## config.mk

```make
export PLATFORM = ihp-sg13g2
export DESIGN_NAME = multicycle_main_controller_flat
export DESIGN_NICKNAME = d
export VERILOG_FILES = /design/src/rtl/multicycle_main_controller_pkg.sv /design/src/rtl/multicycle_main_controller_if.sv /design/src/rtl/multicycle_main_controller_branch_cond.sv /design/src/rtl/multicycle_main_controller.sv /design/src/flat_wrapper.sv
export SDC_FILE = /design/constraint.sdc
export NUM_CORES = 1
export LEC_CHECK = 0
export BUFFER_PORTS_ARGS = -buffer_cell sg13g2_buf_1
export CAP_MARGIN = 20
export CORE_AREA = 20 20 83 86
export CTS_CLUSTER_DIAMETER = 40
export DETAILED_ROUTE_END_ITERATION = 6
export DIE_AREA = 0 0 103 106
export PLACE_DENSITY = 0.81
export SYNTH_ARGS = -nofsm -noshare
export SYNTH_HDL_FRONTEND = slang
export SYNTH_SLANG_ARGS = --single-unit
```

## constraint.sdc

```tcl
create_clock -name clk -period 2.6 [get_ports clk]
set_input_delay 0.13 -clock clk [delete_from_list [all_inputs] [get_ports clk]]
set_output_delay 0.13 -clock clk [all_outputs]
set_load 0.03 [all_outputs]
```

## src/rtl/multicycle_main_controller_pkg.sv

```systemverilog
// Shared control constants, state encoding and state-only decode for the multicycle core.
// Build option ILLEGAL_TRAP_EN adds the HALT state.
package ctrl_pkg;
    localparam int ST_BITS = 4;

    localparam logic [6:0] OP_R    = 7'b0110011;
    localparam logic [6:0] OP_I    = 7'b0010011;
    localparam logic [6:0] OP_LW   = 7'b0000011;
    localparam logic [6:0] OP_SW   = 7'b0100011;
    localparam logic [6:0] OP_BR   = 7'b1100011;
    localparam logic [6:0] OP_JAL  = 7'b1101111;
    localparam logic [6:0] OP_JALR = 7'b1100111;
    localparam logic [6:0] OP_LUI  = 7'b0110111;

    localparam logic [2:0] F3_BEQ = 3'b000;
    localparam logic [2:0] F3_BNE = 3'b001;
    localparam logic [2:0] F3_BLT = 3'b100;
    localparam logic [2:0] F3_BGE = 3'b101;

    localparam logic [1:0] ALUOP_ADD = 2'b00;
    localparam logic [1:0] ALUOP_SUB = 2'b01;
    localparam logic [1:0] ALUOP_R   = 2'b10;
    localparam logic [1:0] ALUOP_I   = 2'b11;

    localparam logic [1:0] RES_ALUOUT = 2'b00;
    localparam logic [1:0] RES_MEM    = 2'b01;
    localparam logic [1:0] RES_ALURES = 2'b10;
    localparam logic [1:0] RES_IMM    = 2'b11;

    localparam logic [1:0] SRCA_PC    = 2'b00;
    localparam logic [1:0] SRCA_OLDPC = 2'b01;
    localparam logic [1:0] SRCA_RD1   = 2'b10;

    localparam logic [1:0] SRCB_RD2  = 2'b00;
    localparam logic [1:0] SRCB_IMM  = 2'b01;
    localparam logic [1:0] SRCB_FOUR = 2'b10;

    localparam logic [2:0] IMM_I = 3'b000;
    localparam logic [2:0] IMM_S = 3'b001;
    localparam logic [2:0] IMM_B = 3'b010;
    localparam logic [2:0] IMM_J = 3'b011;
    localparam logic [2:0] IMM_U = 3'b100;

    typedef enum logic [ST_BITS-1:0] {
        S_FETCH     = 4'd0,
        S_DECODE    = 4'd1,
        S_MEM_ADR   = 4'd2,
        S_MEM_READ  = 4'd3,
        S_MEM_WB    = 4'd4,
        S_MEM_WRITE = 4'd5,
        S_EXEC_R    = 4'd6,
        S_EXEC_I    = 4'd7,
        S_ALU_WB    = 4'd8,
        S_BRANCH    = 4'd9,
        S_JAL       = 4'd10,
        S_JALR_ADR  = 4'd11,
        S_LUI       = 4'd12
`ifdef ILLEGAL_TRAP_EN
        , S_HALT    = 4'd13
`endif
    } state_t;

    typedef struct packed {
        logic       pc_write;
        logic       adr_src;
        logic       mem_write;
        logic       ir_write;
        logic       reg_write;
        logic [1:0] result_src;
        logic [1:0] alu_src_a;
        logic [1:0] alu_src_b;
        logic [2:0] imm_src;
        logic [1:0] alu_op;
        logic       instr_done;
    } ctrl_t;

    function automatic state_t next_state(input state_t s, input logic [6:0] op);
        state_t n;
        n = S_FETCH;
        case (s)
            S_FETCH:    n = S_DECODE;
            S_DECODE: begin
                case (op)
                    OP_R:          n = S_EXEC_R;
                    OP_I:          n = S_EXEC_I;
                    OP_LW, OP_SW:  n = S_MEM_ADR;
                    OP_BR:         n = S_BRANCH;
                    OP_JAL:        n = S_JAL;
                    OP_JALR:       n = S_JALR_ADR;
                    OP_LUI:        n = S_LUI;
`ifdef ILLEGAL_TRAP_EN
                    default:       n = S_HALT;
`else
                    default:       n = S_FETCH;
`endif
                endcase
            end
            S_MEM_ADR:  n = (op == OP_LW) ? S_MEM_READ : S_MEM_WRITE;
            S_MEM_READ: n = S_MEM_WB;
            S_EXEC_R,
            S_EXEC_I,
            S_JAL:      n = S_ALU_WB;
            S_JALR_ADR: n = S_JAL;
`ifdef ILLEGAL_TRAP_EN
            S_HALT:     n = S_HALT;
`endif
            default:    n = S_FETCH;
        endcase
        return n;
    endfunction

    // op-dependent imm_src and the branch pc_write are overlaid by the top.
    function automatic ctrl_t moore_outs(input state_t s);
        ctrl_t c;
        c = '0;
        case (s)
            S_FETCH: begin
                c.ir_write = 1'b1; c.pc_write = 1'b1;
                c.alu_src_a = SRCA_PC; c.alu_src_b = SRCB_FOUR;
                c.alu_op = ALUOP_ADD; c.result_src = RES_ALURES;
            end
            S_DECODE: begin
                c.alu_src_a = SRCA_OLDPC; c.alu_src_b = SRCB_IMM;
                c.imm_src = IMM_B; c.alu_op = ALUOP_ADD;
            end
            S_MEM_ADR, S_JALR_ADR: begin
                c.alu_src_a = SRCA_RD1; c.alu_src_b = SRCB_IMM;
                c.imm_src = IMM_I; c.alu_op = ALUOP_ADD;
            end
            S_MEM_READ:  c.adr_src = 1'b1;
            S_MEM_WB: begin
                c.result_src = RES_MEM; c.reg_write = 1'b1; c.instr_done = 1'b1;
            end
            S_MEM_WRITE: begin
                c.adr_src = 1'b1; c.mem_write = 1'b1; c.instr_done = 1'b1;
            end
            S_EXEC_R: begin
                c.alu_src_a = SRCA_RD1; c.alu_src_b = SRCB_RD2; c.alu_op = ALUOP_R;
            end
            S_EXEC_I: begin
                c.alu_src_a = SRCA_RD1; c.alu_src_b = SRCB_IMM;
                c.imm_src = IMM_I; c.alu_op = ALUOP_I;
            end
            S_ALU_WB: begin
                c.result_src = RES_ALUOUT; c.reg_write = 1'b1; c.instr_done = 1'b1;
            end
            S_BRANCH: begin
                c.alu_src_a = SRCA_RD1; c.alu_src_b = SRCB_RD2;
                c.alu_op = ALUOP_SUB; c.result_src = RES_ALUOUT; c.instr_done = 1'b1;
            end
            S_JAL: begin
                c.alu_src_a = SRCA_OLDPC; c.alu_src_b = SRCB_FOUR;
                c.alu_op = ALUOP_ADD; c.result_src = RES_ALUOUT; c.pc_write = 1'b1;
            end
            S_LUI: begin
                c.imm_src = IMM_U; c.result_src = RES_IMM;
                c.reg_write = 1'b1; c.instr_done = 1'b1;
            end
            default: c = '0;
        endcase
        return c;
    endfunction
endpackage

```

## src/rtl/multicycle_main_controller_if.sv

```systemverilog
// Control bundle between the main controller (master) and the datapath (slave).
interface multicycle_main_controller_if;
    logic [6:0] op;
    logic [2:0] func3;
    logic       zero;
    logic       neg;
    logic       pc_write;
    logic       adr_src;
    logic       mem_write;
    logic       ir_write;
    logic       reg_write;
    logic [1:0] result_src;
    logic [1:0] alu_src_a;
    logic [1:0] alu_src_b;
    logic [2:0] imm_src;
    logic [1:0] alu_op;
    logic       instr_done;

    modport master (
        input  op, func3, zero, neg,
        output pc_write, adr_src, mem_write, ir_write, reg_write, result_src,
               alu_src_a, alu_src_b, imm_src, alu_op, instr_done
    );

    modport slave (
        output op, func3, zero, neg,
        input  pc_write, adr_src, mem_write, ir_write, reg_write, result_src,
               alu_src_a, alu_src_b, imm_src, alu_op, instr_done
    );
endinterface

```

## src/rtl/multicycle_main_controller_branch_cond.sv

```systemverilog
// Branch decision from func3 and the ALU flags of RD1-RD2; unsupported func3 never branches.
module branch_cond
    import ctrl_pkg::*;
(
    input  logic [2:0] func3,
    input  logic       zero,
    input  logic       neg,
    output logic       take
);
    always_comb begin
        take = 1'b0;
        case (func3)
            F3_BEQ:  take = zero;
            F3_BNE:  take = ~zero;
            F3_BLT:  take = neg;
            F3_BGE:  take = ~neg;
            default: take = 1'b0;
        endcase
    end
endmodule

```

## src/rtl/multicycle_main_controller.sv

```systemverilog
// Main control FSM of the multicycle RV32I-subset core.
// Build option ILLEGAL_TRAP_EN: unknown opcodes park the FSM in HALT until reset.
module multicycle_main_controller
    import ctrl_pkg::*;
#(
    parameter int STATE_W = 4
)(
    input  logic                         clk,
    input  logic                         rst,
    multicycle_main_controller_if.master bus
);
    logic [STATE_W-1:0] state_q;
    state_t             cur, nxt;
    ctrl_t              outs_q, ctl;
    logic               take;

    assign cur = state_t'(state_q[ST_BITS-1:0]);
    assign nxt = next_state(cur, bus.op);

    // Outputs are registered from the next state so they are valid at the start of each state.
    always_ff @(posedge clk) begin
        if (rst) begin
            state_q <= STATE_W'(S_FETCH);
            outs_q  <= moore_outs(S_FETCH);
        end else begin
            state_q <= STATE_W'(nxt);
            outs_q  <= moore_outs(nxt);
        end
    end

    branch_cond u_branch_cond (
        .func3 (bus.func3),
        .zero  (bus.zero),
        .neg   (bus.neg),
        .take  (take)
    );

    // IR (op) is only valid after FETCH, so op-dependent fields cannot be pre-registered.
    always_comb begin
        ctl = outs_q;
        case (cur)
            S_DECODE:  ctl.imm_src  = (bus.op == OP_JAL) ? IMM_J : IMM_B;
            S_MEM_ADR: ctl.imm_src  = (bus.op == OP_SW)  ? IMM_S : IMM_I;
            S_BRANCH:  ctl.pc_write = take;
            default:   ;
        endcase
        if (rst) ctl = '0;
    end

    assign bus.pc_write   = ctl.pc_write;
    assign bus.adr_src    = ctl.adr_src;
    assign bus.mem_write  = ctl.mem_write;
    assign bus.ir_write   = ctl.ir_write;
    assign bus.reg_write  = ctl.reg_write;
    assign bus.result_src = ctl.result_src;
    assign bus.alu_src_a  = ctl.alu_src_a;
    assign bus.alu_src_b  = ctl.alu_src_b;
    assign bus.imm_src    = ctl.imm_src;
    assign bus.alu_op     = ctl.alu_op;
    assign bus.instr_done = ctl.instr_done;
endmodule

```

## src/flat_wrapper.sv

```systemverilog
// flat-port wrapper written by rule: the top's interface ports become plain ports
module multicycle_main_controller_flat import ctrl_pkg::*;
#(
    parameter int STATE_W = 4
)
  (clk, rst, bus_op, bus_func3, bus_zero, bus_neg, bus_pc_write, bus_adr_src, bus_mem_write, bus_ir_write, bus_reg_write, bus_result_src, bus_alu_src_a, bus_alu_src_b, bus_imm_src, bus_alu_op, bus_instr_done);
  multicycle_main_controller_if bus_i ();
  input  logic clk;
  input  logic rst;
  input wire logic [$bits(bus_i.op)-1:0] bus_op;
  input wire logic [$bits(bus_i.func3)-1:0] bus_func3;
  input wire logic [$bits(bus_i.zero)-1:0] bus_zero;
  input wire logic [$bits(bus_i.neg)-1:0] bus_neg;
  output wire logic [$bits(bus_i.pc_write)-1:0] bus_pc_write;
  output wire logic [$bits(bus_i.adr_src)-1:0] bus_adr_src;
  output wire logic [$bits(bus_i.mem_write)-1:0] bus_mem_write;
  output wire logic [$bits(bus_i.ir_write)-1:0] bus_ir_write;
  output wire logic [$bits(bus_i.reg_write)-1:0] bus_reg_write;
  output wire logic [$bits(bus_i.result_src)-1:0] bus_result_src;
  output wire logic [$bits(bus_i.alu_src_a)-1:0] bus_alu_src_a;
  output wire logic [$bits(bus_i.alu_src_b)-1:0] bus_alu_src_b;
  output wire logic [$bits(bus_i.imm_src)-1:0] bus_imm_src;
  output wire logic [$bits(bus_i.alu_op)-1:0] bus_alu_op;
  output wire logic [$bits(bus_i.instr_done)-1:0] bus_instr_done;
  assign bus_i.op = bus_op;
  assign bus_i.func3 = bus_func3;
  assign bus_i.zero = bus_zero;
  assign bus_i.neg = bus_neg;
  assign bus_pc_write = bus_i.pc_write;
  assign bus_adr_src = bus_i.adr_src;
  assign bus_mem_write = bus_i.mem_write;
  assign bus_ir_write = bus_i.ir_write;
  assign bus_reg_write = bus_i.reg_write;
  assign bus_result_src = bus_i.result_src;
  assign bus_alu_src_a = bus_i.alu_src_a;
  assign bus_alu_src_b = bus_i.alu_src_b;
  assign bus_imm_src = bus_i.imm_src;
  assign bus_alu_op = bus_i.alu_op;
  assign bus_instr_done = bus_i.instr_done;
  multicycle_main_controller #(.STATE_W(STATE_W)) u_core (.clk(clk), .rst(rst), .bus(bus_i));
endmodule
```

## ihp-sg13g2_excerpts/config.mk

```make
# From ihp-sg13g2/config.mk (excerpt)
# The design's config.mk overrides what is set with ?=.
export DONT_USE_CELLS += \
sg13g2_lgcp_1 \
sg13g2_sighold \
sg13g2_slgcp_1 \
sg13g2_dfrbp_2
export CORE_MARGIN ?= 17.5
export PLACE_DENSITY ?= 0.65
export MIN_ROUTING_LAYER    ?= Metal2
export MAX_ROUTING_LAYER    ?= Metal5
```

## ihp-sg13g2_excerpts/tech.lef

```lef
# From ihp-sg13g2/lef/sg13g2_tech.lef (excerpt)
LAYER Metal1
  TYPE ROUTING ;
  DIRECTION HORIZONTAL ;
  PITCH 0.42 ;
  WIDTH 0.16 ;
END Metal1
LAYER Metal2
  TYPE ROUTING ;
  DIRECTION VERTICAL ;
  PITCH 0.48 ;
  WIDTH 0.20 ;
END Metal2
LAYER Metal3
  TYPE ROUTING ;
  DIRECTION HORIZONTAL ;
  PITCH 0.42 ;
  WIDTH 0.20 ;
END Metal3
LAYER Metal4
  TYPE ROUTING ;
  DIRECTION VERTICAL ;
  PITCH 0.48 ;
  WIDTH 0.20 ;
END Metal4
LAYER Metal5
  TYPE ROUTING ;
  DIRECTION HORIZONTAL ;
  PITCH 0.42 ;
  WIDTH 0.20 ;
END Metal5
# From ihp-sg13g2/lef/sg13g2_stdcell.lef (excerpt)
SITE CoreSite
  CLASS CORE ;
  SIZE 0.48 BY 3.78 ;
END CoreSite
```

## ihp-sg13g2_excerpts/setRC.tcl

```tcl
# From ihp-sg13g2/setRC.tcl (excerpt)
# kohm/um and pF/um, for estimates until the routed wires are extracted.
set_layer_rc -layer Metal2 -resistance 2.53519E-03 -capacitance 1.69121E-04
set_layer_rc -layer Metal3 -resistance 1.54329E-03 -capacitance 1.82832E-04
set_layer_rc -layer Metal4 -resistance 6.31424E-04 -capacitance 1.66454E-04
set_layer_rc -layer Metal5 -resistance 6.84051E-04 -capacitance 8.57431E-05
set_wire_rc -signal -resistance 2.07259E-03 -capacitance 1.73072E-04
set_wire_rc -clock -resistance 2.48603E-03 -capacitance 1.44812E-04
```

## ihp-sg13g2_excerpts/cells.lib

```liberty
/* An excerpt, not the whole library; the values are those that the flow read. Cells: for some kinds
   of gate, the type with the most total area after synthesis (run 1). It also covers part of the
   worst setup path after synthesis (run 1). Delay tables are given for some arcs of that path. Of
   an arc's conditions, only those that set its delay on the path are kept. Everything else is left
   out. */
/* ihp-sg13g2/lib/sg13g2_stdcell_typ_1p20V_25C.lib */
library (sg13g2_stdcell_typ_1p20V_25C) {
  delay_model : table_lookup;
  capacitive_load_unit (1,pf);
  leakage_power_unit : "1pW";
  time_unit : "1ns";
  voltage_unit : "1V";
  nom_temperature : 25;
  nom_voltage : 1.2;
  operating_conditions (sg13g2_stdcell_typ_1p20V_25C) {
    process : 1;
    temperature : 25;
    voltage : 1.2;
  }
  lu_table_template (TIMING_DELAY_7x7ds1) {
    variable_1 : input_net_transition;
    variable_2 : total_output_net_capacitance;
  }
  cell (sg13g2_a21o_1) {
    area : 12.7008;
    cell_leakage_power : 158.296;
    pin (X) {
      direction : "output";
      function : "((A1*A2)+B1)";
      max_capacitance : 0.3;
      timing () {
        related_pin : "A2";
        timing_sense : positive_unate;
        timing_type : combinational;
        when : "!B1";
        cell_fall (TIMING_DELAY_7x7ds1) {
          index_1 ("0.0186, 0.0966, 0.174, 0.3294, 0.6408, 1.263, 2.5074");
          index_2 ("0.001, 0.0234, 0.039, 0.0648, 0.108, 0.18, 0.3");
          values ( \
            "0.100553, 0.165033, 0.201213, 0.259171, 0.355489, 0.515701, 0.782203", \
            "0.131804, 0.196942, 0.23306, 0.291116, 0.387456, 0.548023, 0.814058", \
            "0.153553, 0.220067, 0.256482, 0.31468, 0.411171, 0.57123, 0.837844", \
            "0.18601, 0.25557, 0.292401, 0.350942, 0.447564, 0.607951, 0.87445", \
            "0.229472, 0.306266, 0.343796, 0.40263, 0.499519, 0.660145, 0.926723", \
            "0.282862, 0.371853, 0.412092, 0.472445, 0.56862, 0.728643, 0.996356", \
            "0.351107, 0.459021, 0.503041, 0.567354, 0.664991, 0.826321, 1.09324" \
          );
        }
      }
    }
    pin (A1) {
      direction : "input";
      capacitance : 0.00271758;
      rise_capacitance : 0.00270998;
      fall_capacitance : 0.00272519;
    }
    pin (A2) {
      direction : "input";
      capacitance : 0.00280734;
      rise_capacitance : 0.00285139;
      fall_capacitance : 0.00276328;
    }
    pin (B1) {
      direction : "input";
      capacitance : 0.00263163;
      rise_capacitance : 0.00269596;
      fall_capacitance : 0.00256731;
    }
  }
  cell (sg13g2_buf_4) {
    area : 14.5152;
    pin (X) {
      direction : "output";
      function : "A";
      max_capacitance : 1.2;
      timing () {
        related_pin : "A";
        timing_sense : positive_unate;
        timing_type : combinational;
        cell_fall (TIMING_DELAY_7x7ds1) {
          index_1 ("0.0186, 0.0966, 0.174, 0.3294, 0.6408, 1.263, 2.5074");
          index_2 ("0.001, 0.0936, 0.156, 0.2592, 0.432, 0.72, 1.2");
          values ( \
            "0.0624446, 0.126646, 0.162059, 0.219971, 0.3164, 0.47678, 0.744084", \
            "0.0998451, 0.165055, 0.200625, 0.258456, 0.354944, 0.515315, 0.782426", \
            "0.124525, 0.191821, 0.227359, 0.285247, 0.381483, 0.541902, 0.809068", \
            "0.159644, 0.231784, 0.267445, 0.325087, 0.421314, 0.581694, 0.848629", \
            "0.206049, 0.287523, 0.324136, 0.381138, 0.476863, 0.636349, 0.903047", \
            "0.260422, 0.356317, 0.393672, 0.451581, 0.546171, 0.704788, 0.970741", \
            "0.316414, 0.433542, 0.476436, 0.536923, 0.632485, 0.792146, 1.05667" \
          );
        }
      }
    }
    pin (A) {
      direction : "input";
      capacitance : 0.00370215;
      rise_capacitance : 0.0038592;
      fall_capacitance : 0.00354511;
    }
  }
  cell (sg13g2_dfrbpq_1) {
    area : 48.9888;
    cell_leakage_power : 510.516;
    pin (Q) {
      direction : "output";
      function : "IQ";
      max_capacitance : 0.3;
    }
    pin (CLK) {
      direction : "input";
      capacitance : 0.00276968;
      rise_capacitance : 0.00296935;
      fall_capacitance : 0.00253673;
    }
    pin (D) {
      direction : "input";
      capacitance : 0.00141962;
      rise_capacitance : 0.00140953;
      fall_capacitance : 0.00142972;
    }
    pin (RESET_B) {
      direction : "input";
      capacitance : 0.00508666;
      rise_capacitance : 0.00509659;
      fall_capacitance : 0.00507838;
    }
    ff (IQ,IQN) {
      clear : "RESET_B'";
      clocked_on : "CLK";
      next_state : "D";
    }
  }
  cell (sg13g2_nor2b_1) {
    area : 9.072;
    cell_leakage_power : 130.258;
    pin (Y) {
      direction : "output";
      function : "!(A+!B_N)";
      max_capacitance : 0.3;
    }
    pin (A) {
      direction : "input";
      capacitance : 0.00292348;
      rise_capacitance : 0.00299738;
      fall_capacitance : 0.00284958;
    }
    pin (B_N) {
      direction : "input";
      capacitance : 0.00226593;
      rise_capacitance : 0.00229613;
      fall_capacitance : 0.00223574;
    }
  }
}
```

Yosys cells after proc, flatten, opt, wreduce, memory -nomap -nowiden:

Index checks and enable logic that the tools add are counted.

* equal/unequal tests: 31
* multiplexer cells: 19
* bitwise logic cells: 2
* reduce and logical (&&, ||, !) cells: 11

Operators with widths (count)
* $eq A4 B4 Y1 const B: 8
* $pmux W4 S7: 1
* $eq A4 B3 Y1 const B: 6
* $pmux W4 S6: 1
* $eq A7 B6 Y1 const B: 3
* $eq A7 B7 Y1 const B: 3
* $pmux W4 S5: 1
* $mux W17: 1
* $eq A4 B2 Y1 const B: 4
* $pmux W2 S3: 2
* $pmux W3 S2: 2
* $mux W1: 9
* $reduce_or A3 Y1: 3
* $eq A4 B1 Y1 const B: 2
* $logic_not A4 Y1: 2
* $reduce_or A2 Y1: 4
* $eq A7 B2 Y1 const B: 1
* $eq A7 B5 Y1 const B: 1
* $eq A3 B3 Y1 const B: 2
* $reduce_or A5 Y1: 1
* $pmux W1 S4: 1
* $eq A3 B1 Y1 const B: 1
* $logic_not A3 Y1: 1
* $mux W3: 1
* $not A1 Y1: 2

* register bits: 21
* bits of input ports: 14
* word-level logic and storage cells: 75
* output and inout bits: 17

Depth between registers and ports, before layout:

Gate-level depths: netlist (run 1).

* depth in word-level cells: 7
* mapped depth: 9
* mapped depth without buffers: 6

Modules after synthesis:

From an unflattened synthesis (run 1), not the netlist that was laid out.

* cell total of the unflattened synthesis: 151
* area total of the unflattened synthesis: 2327.8 um^2

By module, submodules not included
* multicycle_main_controller: times used 1, area an instance 2275.1 um^2, seq. area each 930.8 um^2, cells an instance 147
* branch_cond: times used 1, area an instance 52.6 um^2, seq. area each 0.0 um^2, cells an instance 4

Worst setup path before layout (run 1):

No wires, ideal clock.

* path kind: flip-flop to flip-flop
* start: reg u_core.state_q[0], in the netlist u_core.cur[0]
* end: reg u_core.outs_q[1] in the netlist's numbering
* library setup time: 123 ps
* period minus slack after synthesis: 1212 ps
* arrival: 1089 ps
* stages on the path, launching flop included: 9
* path slack: 1388 ps
* data required time: 2477 ps
* cell sequence: dfrbpq_1 > buf_8 > or3_1 > buf_4 > or4_1 > a21o_1 > a221oi_1 > nand2b_1 > a21oi_1

* word-level cells in the longest chain between the ends: 5

Ends and longest elaborated chain
* start, declared: RTL line multicycle_main_controller.sv:12 `logic [STATE_W-1:0] state_q;`
* start signal, assigned: RTL line multicycle_main_controller.sv:23 `state_q <= STATE_W'(S_FETCH);`
* start signal, assigned: RTL line multicycle_main_controller.sv:26 `state_q <= STATE_W'(nxt);`
* $eq A4 B3 Y1 or $eq A4 B4 Y1 (tied branches): RTL line multicycle_main_controller_pkg.sv:80 `case (s)`
* $reduce_or A3 Y1: RTL line multicycle_main_controller_pkg.sv:80
* $pmux W4 S6 (*): RTL line multicycle_main_controller_pkg.sv:80
* $eq A4 B4 Y1 or $eq A4 B3 Y1 (tied branches): RTL line multicycle_main_controller_pkg.sv:116 `case (s)`
* $pmux W2 S3 (*): RTL line multicycle_main_controller_pkg.sv:116
* end signal, assigned: RTL line multicycle_main_controller.sv:24 `outs_q <= moore_outs(S_FETCH);`
* end signal, assigned: RTL line multicycle_main_controller.sv:27 `outs_q <= moore_outs(nxt);`
* end, declared: RTL line multicycle_main_controller.sv:14 `ctrl_t outs_q, ctl;`

Mark *: on every way between the ends. The rest lies on a longest branch, timed or not.
A chain may end at the register's enable or synchronous reset.

Worst setup path after layout (run 1):

* start: reg u_core.state_q[0], in the netlist u_core.cur[0]
* end: reg u_core.outs_q[6] in the netlist's numbering

* word-level cells in the longest chain between the ends: 6

Ends and longest elaborated chain (RTL line)
* $eq A4 B3 Y1 or $eq A4 B4 Y1 (tied branches): multicycle_main_controller_pkg.sv:80
* $reduce_or A3 Y1: multicycle_main_controller_pkg.sv:80
* $pmux W4 S6 (*): multicycle_main_controller_pkg.sv:80
* $eq A4 B2 Y1, or another cell as far along: multicycle_main_controller_pkg.sv:116
* $reduce_or A3 Y1 (no line) or $reduce_or A2 Y1 (tied branches)
* $pmux W4 S5 (*): multicycle_main_controller_pkg.sv:116

Marks and branches as above.

Use of the excerpt's cells after synthesis (run 1):

Instances and area
* dfrbpq_1: count 19, area 930.8 um^2
* nor2b_1: count 17, area 154.2 um^2
* a21o_1: count 8, area 101.6 um^2
* buf_4: count 1, area 14.5 um^2
* other types (27): count 100, area 1012.3 um^2
* all cells: count 145, area 2213.5 um^2

Cell delays on the worst setup path before layout (run 1):

No wires, ideal clock.

* path kind: flip-flop to flip-flop
* clock arrival at the launching flip-flop: 0.0000 ns

Arc by arc
* dfrbpq_1: arc CLK->Q, transitions rise->fall, input slew 0.0000 ns, load capacitance 0.0084 pF, arc delay 0.1635 ns
* buf_8: arc A->X, transitions fall->fall, input slew 0.0358 ns, load capacitance 0.0272 pF, arc delay 0.0805 ns
* or3_1: arc A->X, transitions fall->fall, input slew 0.0263 ns, load capacitance 0.0036 pF, arc delay 0.1441 ns
* buf_4: arc A->X, transitions fall->fall, input slew 0.0363 ns, load capacitance 0.0166 pF, arc delay 0.0818 ns
* or4_1: arc D->X, transitions fall->fall, input slew 0.0283 ns, load capacitance 0.0028 pF, arc delay 0.1508 ns
* a21o_1: arc A2->X, transitions fall->fall, input slew 0.0413 ns, load capacitance 0.0083 pF, arc delay 0.1307 ns
* a221oi_1: arc B2->Y, transitions fall->rise, input slew 0.0434 ns, load capacitance 0.0084 pF, arc delay 0.1824 ns
* nand2b_1: arc B->Y, transitions rise->fall, input slew 0.1734 ns, load capacitance 0.0030 pF, arc delay 0.0863 ns
* a21oi_1: arc A2->Y, transitions fall->rise, input slew 0.0497 ns, load capacitance 0.0014 pF, arc delay 0.0686 ns

* arrival: 1.0887 ns
* data required time: 2.4770 ns
* path slack: 1.3883 ns

==> results of run 1 <==
==> area by class of cell <==
| type | instances | area, sq um | area share (%) |
|---|---|---|---|
| multi-input combinational | 110 | 1120 | 44.1 |
| sequential | 19 | 931 | 36.6 |
| timing repair buffer | 37 | 269 | 10.6 |
| tie | 19 | 138 | 5.43 |
| clock buffer | 5 | 45.4 | 1.79 |
| inverter | 6 | 32.7 | 1.29 |
| clock inverter | 1 | 5.44 | 0.214 |
==> power breakdown <==
| part | internal (uW) | switching [uW] |
|---|---|---|
| logic | 25.1 | 39.4 |
| clock network | 39.3 | 58.7 |
| registers | 400 | 2.59 |
==> cells in the mapped netlist <==
library cell,n
tiehi,1
buf_4,1
or4_1,1
xnor2_1,1
nand4_1,3
mux2_1,1
a22oi_1,3
inv_1,6
buf_2,1
nor2_1,9
nand3_1,6
and4_1,1
a221oi_1,3
nor2_2,1
buf_1,4
o21ai_1,4
a21oi_1,9
nand2b_1,6
and2_1,5
nor4_1,3
nand3b_1,7
and3_1,3
nor2b_1,17
dfrbpq_1,19
nand2_1,7
or3_1,1
a21o_1,8
buf_8,3
nor3_1,5
or2_1,2
xor2_1,4
==> registers in the layout (all words and copies together), names as in the netlist <==
register,count
u_core.outs_q,15
u_core.cur,4
==> cells by family (layout without fill, tap and decap cells) <==
| family | Yosys count | after routing |
|---|---|---|
| AOI/OAI and AO/OA | 27 | 27 |
| xor gates and xnor gates | 5 | 5 |
| buffers and inverters | 15 | 49 |
| DFF | 19 | 19 |
| muxes | 1 | 1 |
| other | 1 | 19 |
| and+or+nand+nor | 77 | 77 |
==> worst max path at each step <==
| stage | startpoint | depth (start not counted) | endpoint | slack, ns |
|---|---|---|---|---|
| after floorplan | u_core.cur[0] | 8 | u_core.outs_q[1] | 1.39 |
| after global placement | u_core.cur[0] | 7 | u_core.outs_q[6] | 1.16 |
| after detailed placement | u_core.cur[0] | 7 | u_core.outs_q[6] | 1.08 |
| after CTS | u_core.cur[0] | 7 | u_core.outs_q[6] | 1.06 |
| after global routing | u_core.cur[0] | 7 | u_core.outs_q[6] | 0.91 |
| final | u_core.cur[0] | 7 | u_core.outs_q[6] | 1.02 |
==> tightest hold or removal path: cells and delay by family <==
family                 cells  cell delay (ns)
AND/OR/NAND/NOR            3             0.20
buffers and inverters      1             0.09
==> metrics by stage <==
stage	util, %	hold slack [ns]	std cells	power, uW
5_1_grt	67.3	0.310	197	586
6_report	67.3	0.294	197	566
2_1_floorplan	-	0.195	163	458
3_5_place_dp	66.0	0.340	191	472
4_1_cts	67.3	0.288	197	568
3_3_place_gp	66.0	0.327	191	471
==> routing by layer <==
metal | GRT usage [%] | vias up | wire length (microns)
Metal1 | - | 598 | -
Metal2 | 15.2 | 493 | 2160
Metal3 | 8.23 | 38 | 1700
Metal4 | 0 | 0 | 187
Metal5 | 0 | - | 0
==> results_dict.tcl, run 1 <==
set metrics [dict create \
    drtAntennaViolNets 0 \
    startpoint_type "flip-flop" \
    finalMaxSlewViolations 0 \
    synth_top_area_share_pct 42.1 \
    worstPathMaxFanout 8 \
    slowest_stage "a221oi_1" \
    syn2layout_area_growth_pct 14.8 \
    hold_class "in -> reg" \
    diodes 0 \
    htree_levels 2 \
    synth.area.top_cells "dfrbpq_1 42%, nor2b_1 7.0%, a21o_1 4.6%, nand3b_1 4.0%, a21oi_1 3.7%" \
    wl_microns 4050 \
    viasPerCell 5.73 \
    gp_congestion 0.535 \
    overflow 0 \
    dp_slack_ns 1.08 \
    dieHeight_microns 106 \
    leakage_uw 0.0847 \
    portBuffers 30 \
    drv_fanout 0 \
    drive_above_1_share_pct 3.05 \
    synth_comb_area_leader "simple AND/OR/NAND/NOR gates" \
    io_pins 31 \
    setup_viol_count_final 0 \
    numCtsBuffers 5 \
    critical_path_class "reg -> reg" \
    clk_pin_slew_worst_paths_ns 0.05 \
    synth_top_area_cell "dfrbpq_1" \
    period_needed_ns 1.58 \
    fin_nets 212 \
    cts_max_path_buffers 2 \
    rows 16 \
    synth_compound_area_share_pct 13.4 \
    via_count 1129 \
    yosys_warnings 1 \
    cp_data_required_time_ns 2.68 \
    rsz0062_at_grt "no" \
    design_area_sq_mm 0.00254 \
    n_fill_cell 205 \
    synth.area.mux_share_pct 0.820 \
    initial_core_util_pct 58.7 \
    syn_avg_cell_area_sq_um 15.3 \
    ir_worst_vdd_v 0.00308 \
    outcome "completed" \
    layout_common_cells "37 x buf_1, 19 x dfrbpq_1, 19 x tiehi, 17 x nor2b_1" \
    tns_ns 0 \
    hold_buffers 0 \
    fin_crit_sh_pct 61.0 \
    max_freq_mhz 631 \
    antenna_found_initial 0 \
    cts_tree "done" \
    clk_latency_ns 0.19 \
    postPlaceCellArea_sq_mm 0.00249 \
    grt_first_pass_wirelength_microns 6670 \
    yosysUniqueCellTypes 31 \
    critPathCaptureType "flip-flop" \
    clk_root_buffer_cell "buf_2" \
    cts_sinks 19 \
    max_stage_delay_ns 0.43 \
    routedWlPerCell_microns 20.5 \
    synth_xor_area_share_pct 3.28 \
    worst_r2r_path_depth 7 \
    reg2reg_slack_ns 1.02 \
    first_pass_iters 4 \
    ctsResizeCount 0 \
    dpl.hpwl_microns 3360 \
    synth_seq_area_share_pct 42.1 \
    taps 0 \
    cp.arrival_ns 1.67 \
    min_to "u_core.outs_q[14]" \
    crit_family "compound AO/OA/AOI/OAI gates" \
    reg2reg_from "u_core.cur[0]" \
    synth_area_sq_mm 0.00221 \
    drc_errors 0 \
    cts_setup_buffers 0 \
    layout_commonest_cell "buf_1" \
    grt_usage_pct 5.59 \
    powerDensity_mw_per_mm2 223 \
    finalWorstSetupSlack_ns 1.02 \
    finClkSkew_ns 0.00263 \
    worstHoldStart "bus_op[4]" \
    die_width_microns 103 \
    path_cells "buf_1 -> or3_1 -> nor2_1 -> a221oi_1 -> xor2_1 -> o21ai_1 -> a21o_1" \
    grt_pass1_vias 1148 \
    dieArea_sq_mm 0.0109 \
    syn_inst 145 \
    cap_viol_max_count 0 \
    core_sq_mm 0.00377 \
    hold_path_depth 4 \
    worstMarginPinSlew_ns 0.496 \
    synth-seq-cells 19 \
    slew_headroom_pct 80.2 \
    synthSimpleGateAreaFrac_pct 33.1 \
    cp_num_buf_inv 1 \
    grt_max_degree 9 \
    drtIter0Drc 78 \
    hold_viol_final 0 \
    timing.rr.end "u_core.outs_q[6]" \
]
Power figures use the tool's default switching activity.
==> run 2: changes to the inputs <==
--- a/config.mk
+++ b/config.mk
@@ -7,11 +7,11 @@
 export LEC_CHECK = 0
 export BUFFER_PORTS_ARGS = -buffer_cell sg13g2_buf_1
 export CAP_MARGIN = 20
-export CORE_AREA = 20 20 83 86
+export CORE_MARGIN = 20
+export CORE_UTILIZATION = 54
 export CTS_CLUSTER_DIAMETER = 40
 export DETAILED_ROUTE_END_ITERATION = 6
-export DIE_AREA = 0 0 103 106
-export PLACE_DENSITY = 0.81
+export PLACE_DENSITY = 0.77
 export SYNTH_ARGS = -nofsm -noshare
 export SYNTH_HDL_FRONTEND = slang
 export SYNTH_SLANG_ARGS = --single-unit
==> constraint.sdc (replaced) <==
create_clock -name clk -period 1.6 [get_ports clk]
set_input_delay 0.08 -clock clk [delete_from_list [all_inputs] [get_ports clk]]
set_output_delay 0.08 -clock clk [all_outputs]
set_load 0.03 [all_outputs]
==> run 2 against run 1 <==
Non-clock buffer count up 2. Critical path depth up 1. First-iteration DRC count rose by 60%. Register-to-register slack got worse by 0.88 ns. Sequential power increased by 62%. Highest routed layer is now Metal5. Largest power group unchanged. Global-route usage increased by 0.63 points. Critical endpoint is now u_core.outs_q[9]. Total power increased by 65%. Sequential cell count is the same. Setup slack lost 0.88 ns. Utilization fell by 1.1 points. Cell count increased by 1.0%. Clock power grew 73%.
==> results_dict.tcl, run 2 (synthesis results as in run 1) <==
set metrics [dict create \
    drtIter0Drc 125 \
    cap_viol_max_count 0 \
    grt_pass1_vias 1170 \
    hold_class "in -> reg" \
    grt_max_degree 9 \
    antenna_found_initial 0 \
    tns_ns 0 \
    finalMaxSlewViolations 0 \
    cts_max_path_buffers 2 \
    drtAntennaViolNets 0 \
    max_stage_delay_ns 0.24 \
    syn2layout_area_growth_pct 15.5 \
    routedWlPerCell_microns 22.2 \
    cts_sinks 19 \
    portBuffers 30 \
    largest_reg_flops 15 \
    die_width_microns 104 \
    cp.arrival_ns 1.53 \
    layout_common_cells "38 x buf_1, 19 x dfrbpq_1, 19 x tiehi, 17 x nor2b_1" \
    final_util_pct 66.2 \
    critPathCaptureType "flip-flop" \
    fin_cells 199 \
    io_pins 31 \
    first_pass_iters 4 \
    cp_data_required_time_ns 1.66 \
    regMostFlops "u_core.outs_q" \
    startpoint_type "flip-flop" \
    fin_crit_sh_pct 91.7 \
    drive_above_1_share_pct 3.52 \
    slowest_stage "dfrbpq_1" \
    fin_nets 214 \
    drv_fanout 0 \
    ir_worst_vdd_v 0.00196 \
    worstMarginPinSlew_ns 0.341 \
    gp_congestion 0.567 \
    grt_usage_pct 6.22 \
    leakage_uw 0.0881 \
    numCtsBuffers 5 \
    dpl.hpwl_microns 3600 \
    dieHeight_microns 104 \
    overflow 0 \
    layout_commonest_cell "buf_1" \
    finalHoldWorstSlack_ns 0.0712 \
    core_sq_mm 0.00386 \
    worstPathMaxFanout 8 \
    initial_core_util_pct 57.3 \
    wl_metal4_microns 318 \
    critical_path_class "reg -> reg" \
    wl_microns 4410 \
    clk_root_buffer_cell "buf_2" \
    diodes 0 \
    rsz0062_at_grt "no" \
    clk_latency_ns 0.21 \
    place_inst 192 \
    finClkSkew_ns 0.0182 \
    powerDensity_mw_per_mm2 364 \
    period_needed_ns 1.47 \
    grt_first_pass_wirelength_microns 7290 \
    clk_pin_slew_worst_paths_ns 0.05 \
    rows 16 \
    setup_viol_count_final 0 \
    via_count 1163 \
    htree_levels 2 \
    path_cells "buf_1 -> xnor2_1 -> nand3b_1 -> a21o_1 -> a221oi_1 -> buf_2 -> nand2_1 -> a21oi_1" \
    drc_errors 0 \
    taps 0 \
    outcome "completed" \
    cts_tree "done" \
    metal2_length_microns 2300 \
    total_power_uw 931 \
    dr_wl_metal3_microns 1780 \
    hold_viol_final 0 \
    viasPerCell 5.84 \
    dieArea_sq_mm 0.0108 \
    slew_headroom_pct 86.4 \
    hold_buffers 0 \
    max_freq_mhz 682 \
]
==> run 2: cell count changes in the layout (fill, tap and decap cells not counted), sizes merged <==
| cell | change |
|---|---|
| buf | +2 |
==> run 2: where the power goes <==
part | internal (uW) | switching, uW | total (uW)
clock | 64.1 | 106 | 170
combinational | 41.0 | 65.4 | 106
sequential | 649 | 4.64 | 654
==> run 2: layout make-up <==
class,count,area [sq um]
Multi-Input combinational cell,110,1120
Fill cell,214,1300
Sequential cell,19,931
Clock buffer,5,45.4
Clock inverter,1,5.44
Inverter,6,32.7
Timing Repair Buffer,39,285
Tie cell,19,138
==> run 2: worst max-delay path: cells and delay by family (launching register included) <==
kind / cells / cell delay [ns]
AND/OR/NAND/NOR: 2 / 0.22
AO/OA/AOI/OAI: 3 / 0.43
flip-flops: 1 / 0.24
XOR/XNOR: 1 / 0.13
buffers and inverters: 2 / 0.33
==> run 2: routing by layer <==
layer / GRT usage, % / up-vias / share of wire, %
Metal5: 0 / - / 0.29
Metal4: 0.319 / 2 / 7.2
Metal3: 8.61 / 57 / 40
Metal2: 17.2 / 500 / 52
Metal1: - / 604 / -
==> run 2: stage by stage <==
step | area [sq um] | setup WS (ns)
finish | 2560 | 0.133
global route | 2560 | 0.0248
CTS | 2550 | 0.164
detailed placement | 2500 | 0.185
global placement | 2500 | 0.232
floorplan | 2340 | 0.388
==> run 2: final timing paths <==
path / cells past startpoint / slack (ns) / startpoint / end
min: 2 / 0.07 / rst / u_core.outs_q[10]
max: 8 / 0.13 / u_core.cur[1] / u_core.outs_q[9]
max reg2reg: 8 / 0.13 / u_core.cur[1] / u_core.outs_q[9]
min reg2reg: 2 / 0.38 / u_core.cur[1] / u_core.outs_q[10]
==> run 2: repair_timing <==
| action | in CTS | in global routing |
|---|---|---|
| endpoints found under the setup margin | 0 | 2 |
| resized for setup | 0 | 0 |
| setup buffers | 0 | 1 |
